[src/rtl/rv32_pkg.sv]
// Shared definitions for the RV32I instruction encoder/loader: opcode[6:2]
// selectors, instruction formats, loader states and the selector decode.
package rv32_pkg;

  localparam logic [4:0] SEL_LOAD   = 5'b00000;
  localparam logic [4:0] SEL_OPIMM  = 5'b00100;
  localparam logic [4:0] SEL_AUIPC  = 5'b00101;
  localparam logic [4:0] SEL_STORE  = 5'b01000;
  localparam logic [4:0] SEL_OP     = 5'b01100;
  localparam logic [4:0] SEL_LUI    = 5'b01101;
  localparam logic [4:0] SEL_BRANCH = 5'b11000;
  localparam logic [4:0] SEL_JALR   = 5'b11001;
  localparam logic [4:0] SEL_JAL    = 5'b11011;

  localparam logic [31:0] RV32_NOP = 32'h0000_0013;

  typedef enum logic [2:0] {
    FMT_R,
    FMT_I,
    FMT_S,
    FMT_B,
    FMT_U,
    FMT_J
  } fmt_e;

  typedef enum logic [1:0] {
    ST_LOAD,
    ST_WRITE,
    ST_DONE
  } ld_state_e;

  typedef struct packed {
    logic ok;
    fmt_e fmt;
  } sel_info_t;

  // Maps an opcode[6:2] selector to its format; ok=0 for anything unsupported.
  function automatic sel_info_t sel_info(input logic [4:0] sel);
    sel_info_t r;
    r.ok  = 1'b1;
    r.fmt = FMT_R;
    case (sel)
      SEL_OP:                       r.fmt = FMT_R;
      SEL_LOAD, SEL_OPIMM, SEL_JALR: r.fmt = FMT_I;
      SEL_STORE:                    r.fmt = FMT_S;
      SEL_BRANCH:                   r.fmt = FMT_B;
      SEL_LUI, SEL_AUIPC:           r.fmt = FMT_U;
      SEL_JAL:                      r.fmt = FMT_J;
      default:                      r.ok  = 1'b0;
    endcase
    return r;
  endfunction

endpackage

[src/rtl/rv32_imm_pack.sv]
// Scatters a signed immediate into its RV32I bit positions for a given format
// and flags values that are out of range or misaligned for that format.
module rv32_imm_pack
  import rv32_pkg::*;
(
  input  fmt_e               fmt,
  input  logic signed [31:0] imm,
  output logic        [31:0] imm_bits,
  output logic               imm_err
);

  always_comb begin
    imm_bits = 32'd0;
    imm_err  = 1'b0;
    case (fmt)
      FMT_I: begin
        imm_bits = {imm[11:0], 20'd0};
        imm_err  = (imm < -32'sd2048) || (imm > 32'sd2047);
      end
      FMT_S: begin
        imm_bits = {imm[11:5], 13'd0, imm[4:0], 7'd0};
        imm_err  = (imm < -32'sd2048) || (imm > 32'sd2047);
      end
      FMT_B: begin
        imm_bits = {imm[12], imm[10:5], 13'd0, imm[4:1], imm[11], 7'd0};
        imm_err  = (imm < -32'sd4096) || (imm > 32'sd4094) || imm[0];
      end
      FMT_U: begin
        imm_bits = {imm[31:12], 12'd0};
        imm_err  = |imm[11:0];
      end
      FMT_J: begin
        imm_bits = {imm[20], imm[10:1], imm[11], imm[19:12], 12'd0};
        imm_err  = (imm < -32'sd1048576) || (imm > 32'sd1048574) || imm[0];
      end
      default: begin
        imm_bits = 32'd0;
        imm_err  = 1'b0;
      end
    endcase
  end

endmodule

[src/rtl/rv32_instr_encoder.sv]
// RV32I field encoder that loads encoded words into instruction memory from
// address 0 while holding the core. Optional checksum: RV32_ENC_CHECKSUM_EN.
module rv32_instr_encoder
  import rv32_pkg::*;
#(
  parameter int DEPTH  = 64,
  parameter int ADDR_W = 6
) (
  input  logic                clk,
  input  logic                rst,
  input  logic                in_valid,
  output logic                in_ready,
  input  logic                in_last,
  input  logic [4:0]          sel,
  input  logic [2:0]          funct3,
  input  logic                funct7b5,
  input  logic [4:0]          rd,
  input  logic [4:0]          rs1,
  input  logic [4:0]          rs2,
  input  logic signed [31:0]  imm,
  input  logic                restart,
  output logic                mem_we,
  output logic [ADDR_W-1:0]   mem_addr,
  output logic [31:0]         mem_wdata,
  output logic                done,
  output logic                cpu_hold,
  output logic                err_unsup,
  output logic                err_imm
`ifdef RV32_ENC_CHECKSUM_EN
  ,
  output logic [31:0]         checksum
`endif
);

  localparam logic [ADDR_W-1:0] LAST_ADDR = ADDR_W'(DEPTH - 1);

  ld_state_e   state, state_nxt;
  sel_info_t   info_p0;
  logic [31:0] imm_bits_p0;
  logic        imm_err_p0;
  logic [31:0] word_p0;
  logic        is_shift_p0;
  logic        last_p1;
  logic        accept;
  logic        at_end;

  rv32_imm_pack u_imm_pack (
    .fmt      (info_p0.fmt),
    .imm      (imm),
    .imm_bits (imm_bits_p0),
    .imm_err  (imm_err_p0)
  );

  // Stage p0: combinational encode of the request fields
  always_comb begin
    info_p0     = sel_info(sel);
    is_shift_p0 = (sel == SEL_OPIMM) && (funct3[1:0] == 2'b01);
    word_p0     = RV32_NOP;
    case (info_p0.fmt)
      FMT_R:
        word_p0 = {1'b0, funct7b5, 5'd0, rs2, rs1, funct3, rd, sel, 2'b11};
      FMT_I:
        if (is_shift_p0)
          word_p0 = {1'b0, funct7b5, 5'd0, imm[4:0], rs1, funct3, rd, sel, 2'b11};
        else
          word_p0 = imm_bits_p0 | {12'd0, rs1, funct3, rd, sel, 2'b11};
      FMT_S, FMT_B:
        word_p0 = imm_bits_p0 | {7'd0, rs2, rs1, funct3, 5'd0, sel, 2'b11};
      default:
        word_p0 = imm_bits_p0 | {20'd0, rd, sel, 2'b11};
    endcase
    if (!info_p0.ok)
      word_p0 = RV32_NOP;
  end

  assign accept = (state == ST_LOAD) && in_valid;
  assign at_end = last_p1 || (mem_addr == LAST_ADDR);

  always_comb begin
    state_nxt = state;
    in_ready  = 1'b0;
    mem_we    = 1'b0;
    done      = 1'b0;
    cpu_hold  = 1'b1;
    case (state)
      ST_LOAD: begin
        in_ready = 1'b1;
        if (in_valid)
          state_nxt = ST_WRITE;
      end
      ST_WRITE: begin
        // a reset landing on the write cycle cancels the strobe
        mem_we    = !rst;
        state_nxt = at_end ? ST_DONE : ST_LOAD;
      end
      ST_DONE: begin
        done     = 1'b1;
        cpu_hold = 1'b0;
        if (restart)
          state_nxt = ST_LOAD;
      end
      default: state_nxt = ST_LOAD;
    endcase
  end

  // Stage p1: registered word, address sequencing and sticky flags
  always_ff @(posedge clk) begin
    if (rst) begin
      state     <= ST_LOAD;
      mem_addr  <= '0;
      mem_wdata <= 32'd0;
      last_p1   <= 1'b0;
      err_unsup <= 1'b0;
      err_imm   <= 1'b0;
    end else begin
      state <= state_nxt;
      if (accept) begin
        mem_wdata <= word_p0;
        last_p1   <= in_last;
        err_unsup <= err_unsup | !info_p0.ok;
        err_imm   <= err_imm | (info_p0.ok & imm_err_p0);
      end
      if (state == ST_WRITE && !at_end)
        mem_addr <= mem_addr + 1'b1;
      if (state == ST_DONE && restart) begin
        mem_addr  <= '0;
        err_unsup <= 1'b0;
        err_imm   <= 1'b0;
      end
    end
  end

`ifdef RV32_ENC_CHECKSUM_EN
  always_ff @(posedge clk) begin
    if (rst)
      checksum <= 32'd0;
    else if (state == ST_DONE && restart)
      checksum <= 32'd0;
    else if (state == ST_WRITE)
      checksum <= checksum + mem_wdata;
  end
`endif

endmodule

[config.mk]
export PLATFORM = ihp-sg13g2
export DESIGN_NAME = rv32_instr_encoder
export DESIGN_NICKNAME = d
export VERILOG_FILES = /design/src/rtl/rv32_pkg.sv /design/src/rtl/rv32_imm_pack.sv /design/src/rtl/rv32_instr_encoder.sv
export SDC_FILE = /design/constraint.sdc
export NUM_CORES = 1
export LEC_CHECK = 0
export BUFFER_PORTS_ARGS = -buffer_cell sg13g2_buf_4
export CAP_MARGIN = 25
export CORE_MARGIN = 20
export CORE_UTILIZATION = 40
export CTS_CLUSTER_SIZE = 5
export DETAILED_ROUTE_END_ITERATION = 8
export PLACE_DENSITY_LB_ADDON = 0.1
export REMOVE_ABC_BUFFERS = 1
export SYNTH_ARGS = -nofsm -noshare
export SYNTH_HDL_FRONTEND = slang
export SYNTH_SLANG_ARGS = --single-unit
[constraint.sdc]
create_clock -name clk -period 1.2 [get_ports clk]
set_clock_uncertainty 0.05 [all_clocks]
set_input_delay 0.06 -clock clk [delete_from_list [all_inputs] [get_ports clk]]
set_output_delay 0.06 -clock clk [all_outputs]
set_load 0.01 [all_outputs]
==> summary.txt, run 1 <==
Status
  – Status: finished, final reports clean

Setup path
  – Critical path capture point type: flop
  – Crit path from: mem_addr[2]
  – Critical path class: flop to flop
  – Worst path cell trace: and3_1 -> nand4_1 -> nand3_1 -> nor3_1 -> xnor2_1 -> nor2_1
  – Critical Path Fanout Max: 4
  – Flop2flop setup slack: 0.09 ns
  – CP Buf/Inv Count: 0
  – Worst path top cell family by delay: simple AND/OR/NAND/NOR gates
  – Crit path arrival time: 1.16 ns
  – Req. time, crit path: 1.25 ns
  – Largest stage delay, worst path: 0.22 ns
  – Crit path max-delay cell type: dfrbpq_1
  – Worst flop-to-flop path endpoint: mem_addr[3]
  – Startpoint types: flop
  – Reg2Reg Depth: 6
  – Reg2Reg Launch Point: mem_addr[2]

Hold path
  – WHS Endpoint: err_imm
  – Cells on Worst Hold Path: 3
  – Worst hold path class: input pin to flop
  – Hold Startpoint: imm[0]

Synth
  – Yosys cell types: 28
  – Post-synthesis compound-gate area fraction: 16.9%
  – Post-synthesis xor/xnor area fraction: 1.31%
  – Largest family of logic cells by synthesized area: simple AND/OR/NAND/NOR gates
  – Multiplexer share of the synthesized area: 5.31%
  – FF+latch count, synth: 42
  – YS warnings: 1
  – Post-synthesis sequential area ratio: 46.3%
  – Post-Synthesis Cells: 294
  – Simple-gate share of the synthesized area: 24.7%
  – Post-Syn Area: 0.00445 mm²
  – Mapped Avg Cell Area: 15.1 µm²

Clock tree
  – Sink Count: 42
  – Worst-path clk slew: 0.05 ns
  – Total CTS buffers: 9
  – CTS tree: done
  – Clk buf depth: 2
  – CTS root buf: buf_4
  – Clock latency at the later pin of the worst-skew pair: 0.22 ns
  – # H-tree levels: 3

Power
  – Pwr dens: 460 mW/mm²
  – Leak: 299 nW
  – Reg power frac: 65.3%
  – Sw power: 0.543 mW
  – Peak VDD IR: 9.97 mV
  – Clock power share: 20.4%
  – Internal power: 2.46 mW
  – Total power: 3.01 mW
  – Logic pwr share: 14.3%
  – Sw frac: 18.1%

Die
  – DIE HEIGHT: 145 µm
  – Number of top-level pins: 105
  – Die ar.: 0.0211 mm²
  – Core Rows: 27
  – Well tap count: 0
  – Core ar.: 0.0107 mm²
  – Die width: 145 µm
  – Starting density of the core: 41.4%

Timing
  – Setup slack after layout: 0.0900 ns
  – Max-fanout violation count: 0
  – Fin Hold WS: 0.0342 ns
  – Worst Max-Slew Pin Slew: 0.237 ns
  – Final period demand of the worst path: 1.11 ns
  – FMAX: 901 MHz
  – Slew Limit Fails: 0
  – Final worst-path cycle share: 92.5%
  – Fin. Hold Viols: 0
  – Worst slew margin: 90.5%
  – RSZ-0062 raised after global routing: false
  – Final Setup Violations: 0

Finish
  – Nets: 524
  – Final Util: 60.9%
  – Layout Cells excl Fill: 467
  – Commonest non-fill, non-tap cells in the layout: buf_4, dfrbpq_1, tiehi
  – Most common cell after layout, fill and taps aside: buf_4
  – Layout area overhead: 47.0%
  – ANT cells: 0
  – Filler Cells Inserted: 610
  – Layout cell share with drive strength beyond 1: 25.3%

Global route
  – Busiest grt layer: Metal2
  – Largest net degree at the start of global routing: 9
  – First-pass GRT wire length: 18.0 mm
  – Vias in the first global route: 2687
  – GR Util Metal4: 0%
  – All-Layer GR Usage: 7.58%
  – Grt Metal3 use: 11.6%
  – Grt ovf: 0
  – Antenna violations before repair: 0
  – GRT Metal2 Usage: 19.8%

Drt
  – Starting DRC count in detailed routing: 121
  – Drt drc: 0
  – TritonRoute pass-1 iters: 4
  – Total number of vias: 2543
  – Via density: 5.45
  – WL/cell: 24.7 µm
  – Detail Route Antenna Nets: 0
  – Drt total wl: 11.5 mm

Place
  – Placement Setup Slack: 0.0192 ns
  – Placed instance count: 447
  – DP Wirelength: 9.92 mm
  – GP Congestion: 0.543
  – PortBufs: 104

Run
  – Max Cap Violations: 0
[registers in the layout, summed over array words and instances, names as in the netlist]
register and count:
err_unsup 1, last_p1 1, err_imm 1, state 2
mem_wdata 31, mem_addr 6
[layout make-up]
| cell class | count | area, µm² | area share [%] |
|---|---|---|---|
| multi-input cells | 217 | 2150 | 32.9 |
| flip-flops and latches | 42 | 2060 | 31.5 |
| repair buffers | 133 | 1760 | 26.9 |
| tie cells | 42 | 305 | 4.67 |
| clock buffers | 9 | 131 | 2.00 |
| inverters | 18 | 98.0 | 1.50 |
| clock inverters | 6 | 32.7 | 0.500 |
[repair_timing]
item	4_1_cts	5_1_grt
endpoints found under the setup margin	0	26
hold endpoints to repair	5	0
hold buffers	4	0
resized for setup	0	2
setup buffers	0	1
[metrics by stage]
| stage | TNS [ns] | instance area [µm²] |
|---|---|---|
| 6_report | 0 | 6530 |
| 5_1_grt | 0 | 6530 |
| 4_1_cts | 0 | 6520 |
| 3_5_place_dp | 0 | 6290 |
| 3_3_place_gp | 0 | 6290 |
| 2_1_floorplan | -17.98 | 4600 |
[worst max-delay path by stage]
| stage | slack [ns] | endpoint | depth (start not counted) |
|---|---|---|---|
| after CTS | 0.06 | mem_wdata[22] | 6 |
| after global routing | 0.0001 | mem_addr[2] | 6 |
| after floorplan | -0.75 | mem_wdata[21] | 5 |
| after global placement | 0.02 | mem_wdata[17] | 8 |
| final | 0.09 | mem_addr[3] | 6 |
| after detailed placement | 0.02 | mem_wdata[5] | 8 |
[power by group through the flow]
stage                     sequential [mW]  combinational [mW]  clock, mW
after CTS                            1.97               0.430      0.633
after global placement               1.99               0.416          0
after global routing                 1.97               0.472      0.692
after floorplan                      1.99               0.154          0
after detailed placement             1.99               0.421          0
final                                1.97               0.429      0.614
[cell usage after synthesis]
| cell type | n | area (µm²) |
|---|---|---|
| a22oi_1 | 24 | 260 |
| buf_8 | 1 | 23.6 |
| and4_1 | 1 | 14.5 |
| nor4_1 | 8 | 87.1 |
| dfrbpq_1 | 42 | 2060 |
| nor4_2 | 1 | 21.8 |
| tiehi | 1 | 7.26 |
| a21o_1 | 3 | 38.1 |
| nor2b_2 | 1 | 12.7 |
| nand2_1 | 24 | 174 |
| nand4_1 | 9 | 98.0 |
| nor2_1 | 42 | 305 |
| nor2b_1 | 3 | 27.2 |
| and2_1 | 11 | 99.8 |
| mux2_1 | 13 | 236 |
| o21ai_1 | 19 | 172 |
| nor3_1 | 6 | 54.4 |
| nand2b_1 | 9 | 81.6 |
| buf_2 | 4 | 36.3 |
| a21oi_1 | 23 | 209 |
| nand3_1 | 6 | 54.4 |
| a221oi_1 | 5 | 72.6 |
| xnor2_1 | 4 | 58.1 |
| buf_1 | 11 | 79.8 |
| nand3b_1 | 1 | 12.7 |
| or4_1 | 1 | 14.5 |
| and3_1 | 3 | 38.1 |
| inv_1 | 18 | 98.0 |
[tightest hold or removal path, cell delays in order]
cell	delay, ns
buf_4	0.07
o21ai_1	0.10
o21ai_1	0.05
[kinds of logic after synthesis]
| kind of cell | after synthesis |
|---|---|
| other | 1 |
| xor gates and xnor gates | 4 |
| and+or+nand+nor | 126 |
| buffers and inverters | 34 |
| DFF | 42 |
| AOI/OAI and AO/OA | 74 |
| muxes | 13 |
[routing by layer]
metal	vias to the layer above	wire, µm
Metal2	1120	6400
Metal1	1376	-
Metal3	43	4850
Metal5	-	28
Metal4	4	233
(Power assumes the default switching activity.)
==> inputs of run 2 (changes only) <==
- CORE_MARGIN: 20 -> 25
- CTS_CLUSTER_DIAMETER: default -> 150
==> run 2 against run 1 <==
Clock-buffer cell count stayed put. Power grew 0.93%. Non-clock buffer count up 3.
==> summary.txt, run 2 (synthesis results as in run 1) <==
Global route
  – Grt ovf: 0 (unchanged)
  – All-Layer GR Usage: 7.12% (was 7.58%)
  – Largest net degree at the start of global routing: 9 (unchanged)
  – First-pass GRT wire length: 18.8 mm (was 18.0 mm)
  – Antenna violations before repair: 0 (unchanged)
  – Vias in the first global route: 2683 (was 2687)

Drt
  – Starting DRC count in detailed routing: 179 (was 121)
  – Drt drc: 0 (unchanged)
  – WL Metal3: 5.51 mm (was 4.85 mm)
  – Via density: 5.49 (was 5.45)
  – Wire length on Metal4: 276 µm (was 233 µm)
  – Top Layer Used: Metal4 (was Metal5)
  – Detail Route Antenna Nets: 0 (unchanged)
  – Wl on Metal2: 6.63 mm (was 6.40 mm)
  – Total number of vias: 2580 (was 2543)
  – WL/cell: 26.4 µm (was 24.7 µm)
  – TritonRoute pass-1 iters: 4 (unchanged)
  – Drt total wl: 12.4 mm (was 11.5 mm)

Timing
  – Max-fanout violation count: 0 (unchanged)
  – Worst slew margin: 89.7% (was 90.5%)
  – Fin. Hold Viols: 0 (unchanged)
  – Final Setup Violations: 0 (unchanged)
  – Final worst-path cycle share: 92.6% (was 92.5%)
  – RSZ-0062 raised after global routing: false (unchanged)
  – Final period demand of the worst path: 1.11 ns (about the same)
  – Setup slack after layout: 0.0884 ns (was 0.0900 ns)
  – Slew Limit Fails: 0 (unchanged)
  – Worst Max-Slew Pin Slew: 0.258 ns (was 0.237 ns)
  – FMAX: 900 MHz (was 901 MHz)

Power
  – Reg power frac: 64.7% (was 65.3%)
  – Clock power share: 20.7% (was 20.4%)
  – Sw frac: 18.5% (was 18.1%)
  – Peak VDD IR: 7.87 mV (was 9.97 mV)
  – Total power: 3.04 mW (was 3.01 mW)
  – Leak: 290 nW (was 299 nW)
  – Pwr dens: 460 mW/mm² (about the same)
  – Sw power: 0.563 mW (was 0.543 mW)
  – Logic pwr share: 14.6% (was 14.3%)
  – Internal power: 2.47 mW (was 2.46 mW)

Finish
  – Most common cell after layout, fill and taps aside: buf_4 (unchanged)
  – Top Registers: mem_wdata x31, mem_addr x6, state x2 (unchanged)
  – Final Util: 61.9% (was 60.9%)
  – Nets: 527 (was 524)
  – Commonest non-fill, non-tap cells in the layout: buf_4, dfrbpq_1, tiehi (unchanged)
  – ANT cells: 0 (unchanged)
  – Layout area overhead: 48.6% (was 47.0%)
  – Top reg by flops: mem_wdata (unchanged)
  – Layout Cells excl Fill: 470 (was 467)
  – Max reg flops: 31 (unchanged)
  – Layout cell share with drive strength beyond 1: 26.4% (was 25.3%)

Setup path
  – Crit path arrival time: 1.17 ns (was 1.16 ns)
  – Startpoint types: flop (unchanged)
  – Critical Path Fanout Max: 8 (was 4)
  – Req. time, crit path: 1.26 ns (was 1.25 ns)
  – Critical path class: flop to flop (unchanged)
  – Critical path capture point type: flop (unchanged)

Clock tree
  – # H-tree levels: 3 (unchanged)
  – Total CTS buffers: 9 (unchanged)
  – CTS tree: done (unchanged)
  – CTS root buf: buf_4 (unchanged)
  – Sink Count: 42 (unchanged)
  – Worst-path clk slew: 0.04 ns (was 0.05 ns)
  – Clock latency at the later pin of the worst-skew pair: 0.23 ns (was 0.22 ns)
  – Clk buf depth: 2 (unchanged)

Place
  – Placement Setup Slack: 0.0499 ns (was 0.0192 ns)
  – Placed instance count: 450 (was 447)
  – DP Wirelength: 10.6 mm (was 9.92 mm)
  – PortBufs: 104 (unchanged)
  – GP Congestion: 0.528 (was 0.543)

Hold path
  – Worst hold path class: input pin to flop (unchanged)

Die
  – Die width: 155 µm (was 145 µm)
  – Die ar.: 0.0242 mm² (was 0.0211 mm²)
  – Well tap count: 0 (unchanged)
  – Starting density of the core: 41.6% (was 41.4%)
  – DIE HEIGHT: 155 µm (was 145 µm)
  – Core ar.: 0.0107 mm² (about the same)
  – Number of top-level pins: 105 (unchanged)
  – Core Rows: 27 (unchanged)

Status
  – Status: finished, final reports clean (unchanged)

Run
  – Max Cap Violations: 0 (unchanged)
run 2: cell count changes in the layout (fill, tap and decap cells not counted), sizes merged:
cell  change
buf       +3
run 2: final cells by class:
type,instances,area (µm²)
Inverter,18,98.0
Tie cell,42,305
Fill cell,610,4070
Timing Repair Buffer,136,1820
Clock inverter,6,32.7
Sequential cell,42,2060
Multi-Input combinational cell,217,2160
Clock buffer,9,131
run 2: worst max-delay path, stage by stage (launching register included):
cell,delay (ns)
dfrbpq_1,0.21
nor2_1,0.08
nand2_1,0.12
buf_4,0.13
buf_2,0.12
a22oi_1,0.10
and3_1,0.14
nor3_1,0.04
run 2: through the flow:
step                      cell area, µm²  setup TNS [ns]  hold slack [ns]
after floorplan                     4600          -17.98           0.0627
after global placement              6350               0            0.186
after detailed placement            6350               0            0.197
after CTS                           6580               0           0.0147
after global routing                6610               0          0.00774
final                               6610               0           0.0243
run 2: path summary, 6_finish.rpt:
kind / startpoint / endpoint / slack, ns / cells past startpoint
worst max-delay path: state[0] / mem_wdata[30] / 0.09 / 7
worst min-delay path: imm[0] / err_imm / 0.02 / 3
worst max register to register: state[0] / mem_wdata[30] / 0.09 / 7
worst min register to register: mem_wdata[21] / mem_wdata[21] / 0.25 / 2
run 2: power groups by stage:
| stage | clock, mW | sequential [mW] | combinational [mW] |
|---|---|---|---|
| floorplan | 0 | 1.99 | 0.154 |
| global placement | 0 | 1.99 | 0.428 |
| detailed placement | 0 | 1.99 | 0.432 |
| CTS | 0.650 | 1.97 | 0.442 |
| global route | 0.708 | 1.97 | 0.488 |
| finish | 0.628 | 1.97 | 0.443 |
run 2: layer usage:
metal,vias to the layer above,global-route usage (%)
Metal1,1377,-
Metal2,1157,18.2
Metal3,46,11.1
Metal4,0,0
Metal5,-,0
run 2: what timing repair did:
action | CTS | global route
setup buffers | 0 | 1
hold buffers | 4 | 0
resized for setup | 0 | 5
hold endpoints to repair | 4 | 0
setup endpoints to repair | 0 | 10
==> inputs of run 3 (changes only) <==
- ABC_CLOCK_PERIOD_IN_PS: default -> 1010
- clock period: 1.2 -> 1.01 ns (I/O delays scaled with it)
==> run 3 against run 2 <==
The flow now finishes with violations (setup timing). Setup slack got worse by 0.090 ns. Largest cell class unchanged. Highest routed layer unchanged. First-iteration DRC count decreased by 37%. Wire length increased by 0.45%. Sequential power increased by 19%. Critical path type unchanged. Cell count increased by 7.2%. Design area increased by 4.6%.
==> summary.txt, run 3 (synthesis results as in run 1) <==
Drt
  – Total number of vias: 2693 (was 2580)
  – Drt total wl: 12.5 mm (was 12.4 mm)
  – WL/cell: 24.8 µm (was 26.4 µm)
  – Starting DRC count in detailed routing: 113 (was 179)
  – Via density: 5.34 (was 5.49)
  – Drt drc: 0 (unchanged)
  – TritonRoute pass-1 iters: 4 (unchanged)
  – Detail Route Antenna Nets: 0 (unchanged)

Setup path
  – Reg2Reg Launch Point: mem_addr[3] (was state[0])
  – Critical Path Fanout Max: 4 (was 8)
  – Critical path class: flop to flop (unchanged)
  – Startpoint types: flop (unchanged)
  – Req. time, crit path: 1.07 ns (was 1.26 ns)
  – Flop2flop setup slack: -0.001 ns (was 0.09 ns)
  – Critical path capture point type: flop (unchanged)
  – Crit path arrival time: 1.08 ns (was 1.17 ns)
  – Reg2Reg Depth: 7 (unchanged)
  – Worst flop-to-flop path endpoint: mem_addr[2] (was mem_wdata[30])

Power
  – Leak: 280 nW (was 290 nW)
  – Total power: 3.63 mW (was 3.04 mW)
  – Pwr dens: 525 mW/mm² (was 460 mW/mm²)
  – Peak VDD IR: 6.19 mV (was 7.87 mV)

Global route
  – Largest net degree at the start of global routing: 9 (unchanged)
  – Grt ovf: 0 (unchanged)
  – First-pass GRT wire length: 18.5 mm (was 18.8 mm)
  – Antenna violations before repair: 0 (unchanged)
  – All-Layer GR Usage: 7.06% (was 7.12%)
  – Vias in the first global route: 2742 (was 2683)

Finish
  – Top Registers: mem_wdata x31, mem_addr x6, state x2 (unchanged)
  – Top reg by flops: mem_wdata (unchanged)
  – Commonest non-fill, non-tap cells in the layout: buf_4, buf_1, tiehi (was buf_4, dfrbpq_1, tiehi)
  – Most common cell after layout, fill and taps aside: buf_4 (unchanged)
  – Layout Cells excl Fill: 504 (was 470)
  – Layout area overhead: 55.4% (was 48.6%)
  – Nets: 561 (was 527)
  – ANT cells: 0 (unchanged)
  – Finished Cell Area: 0.00691 mm² (was 0.00661 mm²)
  – Max reg flops: 31 (unchanged)
  – Layout cell share with drive strength beyond 1: 28.4% (was 26.4%)

Clock tree
  – Sink Count: 42 (unchanged)
  – Worst-path clk slew: 0.05 ns (was 0.04 ns)
  – Total CTS buffers: 9 (unchanged)
  – # H-tree levels: 3 (unchanged)
  – Clk buf depth: 2 (unchanged)
  – CTS tree: done (unchanged)
  – CTS root buf: buf_4 (unchanged)
  – Clock latency at the later pin of the worst-skew pair: 0.23 ns (about the same)

Timing
  – Max-fanout violation count: 0 (unchanged)
  – Final period demand of the worst path: 1.01 ns (was 1.11 ns)
  – Final worst-path cycle share: 100% (was 92.6%)
  – Fin. Hold Viols: 0 (unchanged)
  – Setup_tns: -0.00144 ns (was 0 ns)
  – FMAX: 989 MHz (was 900 MHz)
  – Setup slack after layout: -0.00144 ns (was 0.0884 ns)
  – Worst slew margin: 90.3% (was 89.7%)
  – Slew Limit Fails: 0 (unchanged)
  – Worst Max-Slew Pin Slew: 0.243 ns (was 0.258 ns)
  – RSZ-0062 raised after global routing: true (was false)
  – Final Setup Violations: 1 (was 0)

Place
  – Placed instance count: 482 (was 450)
  – DP Wirelength: 10.7 mm (was 10.6 mm)
  – PortBufs: 104 (unchanged)
  – Post-DP Area: 0.00660 mm² (was 0.00635 mm²)
  – Placement Setup Slack: -0.0853 ns (was 0.0499 ns)
  – GP Congestion: 0.533 (was 0.528)

Die
  – Starting density of the core: 41.6% (unchanged)
  – Die ar.: 0.0242 mm² (unchanged)
  – Well tap count: 0 (unchanged)
  – Core ar.: 0.0107 mm² (unchanged)
  – Number of top-level pins: 105 (unchanged)
  – DIE HEIGHT: 155 µm (unchanged)
  – Die width: 155 µm (unchanged)
  – Core Rows: 27 (unchanged)

Hold path
  – Worst hold path class: input pin to flop (unchanged)
  – Cells on Worst Hold Path: 4 (was 3)
  – Hold Startpoint: restart (was imm[0])
  – WHS Endpoint: state[1] (was err_imm)

Run
  – Max Cap Violations: 0 (unchanged)

Status
  – Failing checks: setup timing
  – Status: finished, violations left (was finished, final reports clean)
[run 3: cell types whose count changed in the layout (fill, tap and decap cells not counted), sizes merged]
cell and delta:
buf +35, dlygate4sd3 -1
[run 3: area by class of cell]
| class | count | area [µm²] |
|---|---|---|
| Inverter | 18 | 98.0 |
| Clock buffer | 9 | 131 |
| Tie cell | 42 | 305 |
| Timing Repair Buffer | 170 | 2100 |
| Multi-Input combinational cell | 217 | 2170 |
| Sequential cell | 42 | 2060 |
| Fill cell | 574 | 3770 |
| Clock inverter | 6 | 32.7 |
[run 3: what timing repair did]
action	4_1_cts	5_1_grt
setup endpoints to repair	31	38
hold endpoints to repair	4	0
setup buffers	1	3
pin swaps	1	7
gates resized for setup	4	12
hold buffers	3	0
[run 3: stage by stage]
| step | hold slack, ns | utilization, % |
|---|---|---|
| 2_1_floorplan | 0.0532 | - |
| 3_3_place_gp | 0.171 | 61.8 |
| 3_5_place_dp | 0.179 | 61.8 |
| 4_1_cts | 0.0100 | 64.0 |
| 5_1_grt | 0.0265 | 64.7 |
| 6_report | 0.0199 | 64.7 |
[run 3: power by group]
group / switching [mW] / internal, mW
registers: 0.0235 / 2.31
clock network: 0.387 / 0.345
logic: 0.253 / 0.305
[run 3: how the worst max path moves through the flow]
stage	startpoint	to	slack (ns)	cells past startpoint
after global placement	sel[0]	mem_wdata[24]	-0.09	8
after CTS	state[0]	mem_addr[3]	-0.002	6
after global routing	mem_addr[3]	mem_addr[2]	-0.06	7
after detailed placement	sel[0]	mem_wdata[24]	-0.09	8
after floorplan	state[0]	mem_wdata[21]	-0.94	5
final	mem_addr[3]	mem_addr[2]	-0.001	7
[run 3: metal layers]
| layer | wire (µm) | part of all wire, % | up-vias | GRT usage (%) |
|---|---|---|---|---|
| Metal5 | 0 | 0 | - | 0 |
| Metal4 | 418 | 3.3 | 0 | 0.190 |
| Metal3 | 5400 | 43 | 73 | 10.8 |
| Metal2 | 6660 | 53 | 1170 | 18.1 |
| Metal1 | - | - | 1450 | - |
[run 3: critical path, cell delays in order (launching register included)]
cell,delay (ns)
dfrbpq_2,0.19
and3_1,0.13
nand4_1,0.12
nand3_1,0.12
buf_1,0.10
nor2_2,0.04
xnor2_1,0.09
nor2_1,0.05
